**src/rtl/piece_bag.sv**
```systemverilog
// piece_bag: 7-bag tetromino randomizer with a depth_p-entry preview FIFO; PIECE_BAG_UNIFORM_EN bypasses the bag.
// Draws land one cycle later; a full FIFO stalls draws unless the head is popped that cycle.
module piece_bag #(
    parameter int rand_width_p = 65,
    parameter int depth_p      = 3,
    parameter int max_retry_p  = 7
) (
    input  logic                         clk_i,
    input  logic                         reset_i,
    input  logic [rand_width_p-1:0]      random_i,
    output logic                         v_o,
    output logic [2:0]                   piece_o,
    input  logic                         yumi_i,
    output logic [3*depth_p-1:0]         preview_o,
    output logic [$clog2(depth_p+1)-1:0] count_o,
    output logic [6:0]                   bag_o
);
    localparam int cnt_w = $clog2(depth_p + 1);
    localparam int ret_w = $clog2(max_retry_p + 1);
    localparam logic [cnt_w-1:0] depth_c     = cnt_w'(depth_p);
    localparam logic [ret_w-1:0] max_retry_c = ret_w'(max_retry_p);

    logic [2:0]       fifo      [depth_p];
    logic [2:0]       fifo_next [depth_p];
    logic [cnt_w-1:0] count, count_next, count_kept;
    logic [6:0]       bag, bag_next;
    logic [ret_w-1:0] retry, retry_next;
    logic             valid;
    logic [2:0]       r, pick;
    logic             pop, draw, fallback, accept, push;

    assign r        = random_i[2:0];
    assign pop      = yumi_i && (count != '0);
    assign draw     = (count != depth_c) || pop;
    assign fallback = (retry == max_retry_c);
    assign push     = draw && (fallback || accept);

    if (rand_width_p > 3) begin : g_unused
        logic unused_rand;
        assign unused_rand = ^random_i[rand_width_p-1:3];
    end

`ifdef PIECE_BAG_UNIFORM_EN
    assign accept   = (r != 3'd7);
    assign pick     = fallback ? 3'd0 : r;
    assign bag_next = 7'h7F;
`else
    logic [7:0] bag8;
    logic [6:0] bag_left;
    logic [2:0] lowest;

    always_comb begin
        lowest = 3'd0;
        for (int p = 6; p >= 0; p--)
            if (bag[p]) lowest = 3'(p);
    end

    // Bit 7 is a permanent zero so r=7 rejects through the same lookup.
    assign bag8     = {1'b0, bag};
    assign accept   = bag8[r];
    assign pick     = fallback ? lowest : r;
    assign bag_left = bag & ~(7'd1 << pick);
    assign bag_next = push ? ((bag_left == '0) ? 7'h7F : bag_left) : bag;
`endif

    always_comb begin
        retry_next = retry;
        if (draw) retry_next = push ? '0 : retry + ret_w'(1);
    end

    always_comb begin
        count_kept = count - cnt_w'(pop);
        for (int k = 0; k < depth_p; k++) fifo_next[k] = fifo[k];
        if (pop) begin
            for (int k = 0; k < depth_p - 1; k++) fifo_next[k] = fifo[k+1];
            fifo_next[depth_p-1] = 3'd0;
        end
        // Tail slot is measured after the pop so push and pop compose.
        for (int k = 0; k < depth_p; k++)
            if (push && (cnt_w'(k) == count_kept)) fifo_next[k] = pick;
        count_next = count_kept + cnt_w'(push);
    end

    always_ff @(posedge clk_i) begin
        if (reset_i) begin
            for (int k = 0; k < depth_p; k++) fifo[k] <= 3'd0;
            count <= '0;
            bag   <= 7'h7F;
            retry <= '0;
            valid <= 1'b0;
        end else begin
            fifo  <= fifo_next;
            count <= count_next;
            bag   <= bag_next;
            retry <= retry_next;
            valid <= (count_next != '0);
        end
    end

    assign v_o     = valid;
    assign piece_o = fifo[0];
    assign count_o = count;
    assign bag_o   = bag;

    for (genvar k = 0; k < depth_p; k++) begin : g_prev
        assign preview_o[3*k +: 3] = fifo[k];
    end
endmodule

```
**config.mk**
```make
export PLATFORM = ihp-sg13g2
export DESIGN_NAME = piece_bag
export DESIGN_NICKNAME = d
export VERILOG_FILES = /design/src/rtl/piece_bag.sv
export SDC_FILE = /design/constraint.sdc
export NUM_CORES = 1
export LEC_CHECK = 0
export BUFFER_PORTS_ARGS = -buffer_cell sg13g2_buf_2
export CORE_MARGIN = 24
export CORE_UTILIZATION = 49
export DETAILED_ROUTE_END_ITERATION = 10
export GPL_TIMING_DRIVEN = 0
export PLACE_DENSITY = 0.87
export SETUP_SLACK_MARGIN = 0.4
export SKIP_LAST_GASP = 1
export SLEW_MARGIN = 30
export SYNTH_ARGS = -nofsm -noshare
export SYNTH_HDL_FRONTEND = slang
export SYNTH_SLANG_ARGS = --single-unit
```
**constraint.sdc**
```tcl
create_clock -name clk_i -period 3.7 [get_ports clk_i]
set_input_delay 0.74 -clock clk_i [delete_from_list [all_inputs] [get_ports clk_i]]
set_output_delay 0.74 -clock clk_i [all_outputs]
set_load 0.02 [all_outputs]
```
**Yosys cells after proc, flatten, opt, wreduce, memory -nomap -nowiden**

Cells that the tools add are included.

- Logic and storage cells: 48
- Register bits: 22
- Output and inout bits: 22

- Eq/ne operators: 4
- $add $sub $neg: 3
- Bitwise operators: 2
- Shift operators: 1
- Reduce and logical (&&, ||, !) cells: 14
- Muxes and demuxes: 16
- Magnitude comparators: 1

Operators by type and width:

| operator | number |
|---|---|
| $mux 3 | 12 |
| $reduce_bool 2->1 | 5 |
| $mux 9 | 1 |
| $and 7x7->7 | 1 |
| $logic_not 7->1 | 1 |
| $mux 7 | 1 |
| $not 7->7 | 1 |
| $shl 1x3->7 const A | 1 |
| $logic_and 1x1->1 | 5 |
| $lt 3x4->1 const B | 1 |
| $add 3x1->3 const B | 1 |
| $bmux 1 s3 | 1 |
| $eq 3x3->1 const B | 1 |
| $add 2x1->2 | 1 |
| $eq 1x2->1 const A | 1 |
| $eq 2x2->1 const A | 1 |
| $logic_not 2->1 | 1 |
| $logic_or 1x1->1 | 2 |
| $ne 2x2->1 const B | 1 |
| $sub 2x1->2 | 1 |
| $mux 1 | 1 |

**Depth between registers and ports, before layout**

Gate-level depths: netlist (run 1).

- Depth after elaboration: 13
- Gate-level depth with buffers: 9

**Least setup slack after synthesis (run 1)**

OpenSTA, ideal clock, no wires.

- Path kind: input -> register
- From: input random_i[2]
- To: register bag[0], in the netlist bag_o[0]
- Stages: 6
- Library setup time: 118 ps
- Buffers on the path: 1
- Arrival time: 1687 ps
- Setup slack: 1895 ps
- Data required time: 3582 ps
- Cells stage by stage: a21o_1 > buf_1 > nand2b_1 > or3_1 > a221oi_1 > a21o_1

- Cells in the longest elaborated chain, start to end: 6
- Elaborated cells on any way between the ends: 10

Ends and longest elaborated chain:

| item | RTL line | RTL |
|---|---|---|
| start, declared | 10 | `input logic [rand_width_p-1:0] random_i,` |
| $mux 3 | 61 | `assign pick = fallback ? lowest : r;` |
| $shl 1x3->7 | 62 | `assign bag_left = bag & ~(7'd1 << pick);` |
| $not 7->7 | 62 |  |
| $and 7x7->7 | 62 |  |
| $logic_not 7->1 | 63 | `assign bag_next = push ? ((bag_left == '0) ? 7'h7F : bag_left) : bag;` |
| $mux 7 | 63 |  |
| end signal, assigned | 94 | `bag <= bag_next;` |
| end, declared | 26 | `logic [6:0] bag, bag_next;` |

Several ways; a longest one is shown, not always the timed one. The select of a mux whose other input is x is not followed.
A chain may end at the register's enable or synchronous reset.

**Worst setup path in the final report (run 1)**

- From: register retry[1]
- To: register bag[5], in the netlist bag_o[5]

- Cells in the longest elaborated chain, start to end: 7
- Elaborated cells on any way between the ends: 9

Ends and longest elaborated chain:

| item | RTL line | RTL |
|---|---|---|
| start, declared | 27 | `logic [ret_w-1:0] retry, retry_next;` |
| start signal, assigned | 95 | `retry <= retry_next;` |
| $eq 3x3->1 * | 35 | `assign fallback = (retry == max_retry_c);` |
| $mux 3 | 61 |  |
| $shl 1x3->7 | 62 |  |
| $not 7->7 | 62 |  |
| $and 7x7->7 | 62 |  |
| $logic_not 7->1 | 63 |  |
| $mux 7 | 63 |  |

Every way passes the cells marked *; elsewhere a longest branch is shown, timed or not.

==> results of run 1 <==
-- worst min-delay path: stages, from the launching register on --
cell	delay (ns)
dfrbpq_1	0.18
a21oi_1	0.05
nor2_1	0.03
-- worst paths after layout --
kind | startpoint | end | slack (ns) | cells past startpoint
max | retry[1] | bag_o[5] | 1.65 | 7
max reg2reg | retry[1] | bag_o[5] | 1.65 | 7
min reg2reg | retry[2] | retry[2] | 0.30 | 2
min | retry[2] | retry[2] | 0.30 | 2
-- synth_stat cells, drive strengths merged --
library cell   n
nand2          8
nand3b         4
nand2b        12
nand3          1
mux4           1
nor2          14
a221oi         1
and2           4
xnor2          1
nor4           5
or3            2
a21oi         13
inv            4
mux2           9
nand4          1
or2            4
a21o          11
or4            1
buf            9
o21ai         12
nor2b          3
nor3          13
dfrbpq        22
tiehi          1
-- kinds of logic after synthesis --
logic type | after synthesis
simple gates | 72
buf+inv | 13
xor+xnor | 1
compound gates | 37
other cells | 1
flops | 22
mux | 10
-- registers in the layout, indices dropped and copies added, names as in the netlist --
signal,count
preview_o,6
bag_o,7
piece_o,3
v_o,1
retry,3
count_o,2
-- layer usage --
layer	wire length, µm	vias up
Metal1	-	667
Metal2	2812	580
Metal3	1965	58
Metal4	286	2
Metal5	9	-
-- area by class of cell --
| cell class | instances | area share [%] |
|---|---|---|
| timing repair buffer | 33 | 9.797 |
| clock buffer | 5 | 2.465 |
| buffer | 9 | 2.218 |
| inverter | 4 | 0.7394 |
| multi-input combinational | 120 | 42.39 |
| tie | 22 | 5.422 |
| sequential | 22 | 36.60 |
| clock inverter | 2 | 0.3697 |
-- power breakdown --
part / total [W] / switching (W) / internal [W]
logic: 0.000104 / 0.0000592 / 0.0000445
clock network: 0.000106 / 0.0000540 / 0.0000515
registers: 0.000347 / 0.0000112 / 0.000336
-- through the flow --
step / total power, W / setup slack [ns] / instance area (µm²) / utilization (%) / cells
floorplan: 0.0004166 / 1.895 / 2573 / - / 177
finish: 0.0005565 / 1.652 / 2945 / 65.39 / 217
detailed placement: 0.0004550 / 1.522 / 2861 / 63.54 / 210
global placement: 0.0004472 / 1.590 / 2818 / 62.57 / 204
global route: 0.0005835 / 1.420 / 2945 / 65.39 / 217
CTS: 0.0005614 / 1.669 / 2945 / 65.39 / 217
==> flow_metrics.env, run 1 <==
export IMPL_globalplace_congestion=0.5087
export IMPL_num_nets_final=285
export IMPL_routedWlPerCell_um=23.38
export IMPL_cts_tree="done"
export IMPL_grt_use_metal4_pct=0.1336
export IMPL_slew_violations=0
export IMPL_endpoint_kind="register"
export IMPL_top_usage_layer="Metal2"
export IMPL_ir_drop_mv=1.181
export IMPL_holdWs_ns=0.2984
export IMPL_worstPathMaxFanout=8
export IMPL_crit_family="compound AO/OA/AOI/OAI gates"
export IMPL_path_buf_inv=0
export IMPL_area_delta_synth_final_pct=21.66
export IMPL_ioPinCount=90
export IMPL_max_freq_ghz=0.4884
export IMPL_synth_largest_area_cell="dfrbpq_1"
export IMPL_cts_htree_levels=2
export IMPL_tns_ns=0
export IMPL_drc=0
export IMPL_start_kind="register"
export IMPL_yosys_warnings=1
export IMPL_clock_sinks=22
export IMPL_synth_compound_area_share_pct=15.74
export IMPL_cpMaxStageDelayCell="a221oi_1"
export IMPL_initial_utilization_pct=53.75
export IMPL_die_y_um=118.3
export IMPL_synth_comb_area_leader="simple AND/OR/NAND/NOR gates"
export IMPL_post_route_period_util_pct=55.34
export IMPL_max_stage_delay_ns=0.37
export IMPL_cts_hold_fix_buffers=0
export IMPL_grt_max_degree=9
export IMPL_synth_cell_type_count=24
export IMPL_crit_type="reg -> reg"
export IMPL_overflow=0
export IMPL_yosys_mux_area_fraction_pct=8.321
export IMPL_hold_viol=0
export IMPL_clock_latency_ns=0.19
export IMPL_antenna_found_initial=0
export IMPL_dr_pass1_iters=4
export IMPL_synth_area_leaders="dfrbpq_1, mux2_1, a21o_1"
export IMPL_worst_pin_slew_ns=0.4791
export IMPL_synthesis_area_um2=2420
export IMPL_path_cells="nand3_1 > or2_1 > o21ai_1 > nand2b_1 > or3_1 > a221oi_1 > a21o_1"
export IMPL_cts_buffers_inserted=5
export IMPL_clock_skew_final_ns=0.006583
export IMPL_ff_latch_area_um2=1078
export IMPL_fp_coreArea_um2=4503
export IMPL_fin_crit_ns=2.048
export IMPL_dieArea_um2=13990
export IMPL_grt_pass1_wl_mm=8.136
export IMPL_power_density_nw_per_um2=189.0
export IMPL_syn_area_per_cell_um2=15.52
export IMPL_n_tap_cell=0
export IMPL_first_global_vias=1251
export IMPL_mostFrequentLayoutCell="buf_2"
export IMPL_syn_inst=156
export IMPL_yosysSeqAreaShare_pct=44.53
export IMPL_initialDrtViolationCount=153
export IMPL_die_x_um=118.3
export IMPL_rsz0062_at_grt="no"
export IMPL_cts_resized=0
export IMPL_wl_mm=5.074
export IMPL_drv_fanout=0
export IMPL_status="completed"
export IMPL_viasPerCell=6.023
export IMPL_max_cap_violations=0
export IMPL_final_cell_mix="buf_2, dfrbpq_1, tiehi, buf_1, nor2_1"
export IMPL_p_leak_nw=111.1
export IMPL_dpl_hpwl_mm=4.052
export IMPL_use_metal3_pct=6.810
export IMPL_diodes=0
export IMPL_yosys_area_share_simple_pct=26.91
export IMPL_relSlewSlack_pct=80.89
export IMPL_grt_usage_pct=5.188
export IMPL_drive_gt1_share_pct=14.75
export IMPL_multi_input_area_um2=1248
export IMPL_synth_top_area_share_pct=44.53
export IMPL_synth_xor_area_share_pct=0.5997
export IMPL_postCtsSetupBuffers=0
export IMPL_arrival_ns=2.12
export IMPL_hp_class="reg -> reg"
export IMPL_clk_pin_slew_ns=0.04
export IMPL_fillers=236
export IMPL_cts_path_max_buffers=2
export IMPL_numPortBuffers=27
export IMPL_setup_violations=0
export IMPL_rows=17
export IMPL_ys_seq_elements=22
export IMPL_root_buffer="buf_4"
export IMPL_grt_use_metal2_pct=14.80
export IMPL_required_ns=3.77
export IMPL_num_vias=1307
export IMPL_ant_nets=0
Power figures use the tool's default switching activity.
==> run 2, diff against run 1 <==
--- a/config.mk
+++ b/config.mk
@@ -7,10 +7,10 @@
 export LEC_CHECK = 0
 export BUFFER_PORTS_ARGS = -buffer_cell sg13g2_buf_2
 export CORE_MARGIN = 24
-export CORE_UTILIZATION = 49
+export CORE_UTILIZATION = 45
 export DETAILED_ROUTE_END_ITERATION = 10
 export GPL_TIMING_DRIVEN = 0
-export PLACE_DENSITY = 0.87
+export PLACE_DENSITY = 0.81
 export SETUP_SLACK_MARGIN = 0.4
 export SKIP_LAST_GASP = 1
 export SLEW_MARGIN = 30
==> constraint.sdc (replaced) <==
create_clock -name clk_i -period 2.07 [get_ports clk_i]
set_input_delay 0.414 -clock clk_i [delete_from_list [all_inputs] [get_ports clk_i]]
set_output_delay 0.414 -clock clk_i [all_outputs]
set_load 0.02 [all_outputs]
==> flow_metrics.env, run 2 (same netlist as run 1, synthesis figures left out) <==
export IMPL_status="completed"
export IMPL_antenna_found_initial=0
export IMPL_root_buffer="buf_4"
export IMPL_slew_violations=0
export IMPL_grt_usage_pct=5.022
export IMPL_switchingPower_w=0.0002217
export IMPL_hold_viol=0
export IMPL_required_ns=2.14
export IMPL_num_vias=1335
export IMPL_diodes=0
export IMPL_metal3_length_mm=2.208
export IMPL_clock_power_share_pct=18.7
export IMPL_clock_skew_final_ns=0.006277
export IMPL_worst_pin_slew_ns=0.4554
export IMPL_clock_latency_ns=0.19
export IMPL_pwr_share_comb_pct=19.2
export IMPL_globalplace_congestion=0.4928
export IMPL_p_leak_nw=127.0
export IMPL_endpoint_kind="register"
export IMPL_ant_nets=0
export IMPL_cts_path_max_buffers=2
export IMPL_p_int_w=0.0007804
export IMPL_power_density_nw_per_um2=316.9
export IMPL_worstPathMaxFanout=8
export IMPL_hp_class="reg -> reg"
export IMPL_fp_coreArea_um2=4964
export IMPL_arrival_ns=1.65
export IMPL_path_buf_inv=3
export IMPL_rows=18
export IMPL_post_route_period_util_pct=76.06
export IMPL_p_seq_share_pct=62.1
export IMPL_cts_tree="done"
export IMPL_cts_htree_levels=2
export IMPL_clock_sinks=22
export IMPL_final_cell_mix="buf_2, buf_1, tiehi, dfrbpq_1, nor2_1"
export IMPL_drc=0
export IMPL_num_nets_final=303
export IMPL_rrSetupSlack_ns=0.50
export IMPL_clk_pin_slew_ns=0.05
export IMPL_swShare_pct=22.12
export IMPL_largest_reg_flops=7
export IMPL_n_tap_cell=0
export IMPL_dpl_hpwl_mm=3.761
export IMPL_routedWlPerCell_um=22.15
export IMPL_grt_max_degree=9
export IMPL_crit_family="compound AO/OA/AOI/OAI gates"
export IMPL_dieArea_um2=14720
export IMPL_fin_crit_ns=1.574
export IMPL_overflow=0
export IMPL_start_kind="register"
export IMPL_utilization_pct=63.71
export IMPL_path_common_cell="a21o_1"
export IMPL_dr_pass1_iters=4
export IMPL_numPortBuffers=27
export IMPL_initialDrtViolationCount=133
export IMPL_max_stage_delay_ns=0.20
export IMPL_crit_type="reg -> reg"
export IMPL_max_freq_ghz=0.6352
export IMPL_relSlewSlack_pct=81.84
export IMPL_die_y_um=121.3
export IMPL_drt_metal2_wl_mm=2.716
export IMPL_mostFrequentLayoutCell="buf_2"
export IMPL_grt_pass1_wl_mm=8.193
export IMPL_ioPinCount=90
export IMPL_max_cap_violations=0
export IMPL_cts_buffers_inserted=5
export IMPL_drive_gt1_share_pct=21.28
export IMPL_metal4_length_um=281
export IMPL_setup_violations=0
export IMPL_initial_utilization_pct=48.76
export IMPL_drv_fanout=0
export IMPL_ir_drop_mv=1.621
export IMPL_viasPerCell=5.681
export IMPL_wl_mm=5.205
export IMPL_path_cells="nand3_1 > buf_2 > nor4_2 > a21o_1 > buf_4 > nand4_1 > a21o_1 > a221oi_1 > buf_2 > a21o_1"
export IMPL_tns_ns=0
export IMPL_first_global_vias=1311
export IMPL_cpMaxStageDelayCell="dfrbpq_2"
export IMPL_rsz0062_at_grt="yes"
export IMPL_area_delta_synth_final_pct=30.66
export IMPL_die_x_um=121.3
[run 2: cell types whose count changed in the layout (fill, tap and decap cells not counted)]
cell      previous run  this run
buf_2               27        33
nor4_1               5         2
nor4_2               0         3
nand2_1              8         7
nand2_2              0         1
dfrbpq_2             0         5
buf_1               15        24
dfrbpq_1            22        17
buf_8                0         1
buf_4                5         7
[run 2: final timing paths]
check,from,to,cells past startpoint
worst max register to register,retry[0],bag_o[5],10
worst max-delay path,retry[0],bag_o[5],10
worst min register to register,retry[2],retry[2],2
worst min-delay path,retry[2],retry[2],2
[run 2: metal layers]
| layer | up-vias | global-route usage, % | part of all wire, % |
|---|---|---|---|
| Metal5 | - | 0 | 0 |
| Metal4 | 0 | 0 | 5.4 |
| Metal3 | 51 | 7.543 | 42 |
| Metal2 | 586 | 13.22 | 52 |
| Metal1 | 698 | - | - |
[run 2: stage by stage]
stage                     instance area (µm²)  cells  total power (W)  setup WS, ns  hold WS, ns
after floorplan                          2573    177        0.0007446        0.4291       0.2617
after global placement                   2818    204        0.0008016       0.07330       0.2715
after detailed placement                 2861    210        0.0008089       0.04346       0.2835
after CTS                                3008    225        0.0009969        0.4229       0.2970
after global routing                     3163    235         0.001047        0.3684       0.3225
final                                    3163    235         0.001002        0.4956       0.3044
[run 2: power groups by stage]
stage	sequential (W)	clock (W)	combinational (W)
detailed placement	0.000628	0	0.000181
finish	0.000622	0.000188	0.000192
global placement	0.000629	0	0.000173
floorplan	0.000642	0	0.000102
CTS	0.000621	0.000192	0.000184
global route	0.000626	0.000208	0.000213
[run 2: area by class of cell]
class                      instances  area [µm²]
inverter                           4       21.77
buffer                             9       74.39
clock buffer                       5       72.58
timing repair buffer              51       451.8
fill                             272        1802
multi-input combinational        120        1285
sequential                        22        1087
clock inverter                     2       10.89
tie                               22       159.7
[run 2: worst min-delay path, cell delays in order (launching register included)]
cell and delay, ns:
dfrbpq_1 0.19, a21oi_1 0.05, nor2_1 0.04
[run 2: what timing repair did]
action                     in CTS  in global routing
setup buffers                   8                 10
resized for setup               1                 20
pin swaps                       3                  6
setup endpoints to repair       7                 13
hold buffers                    0                  0
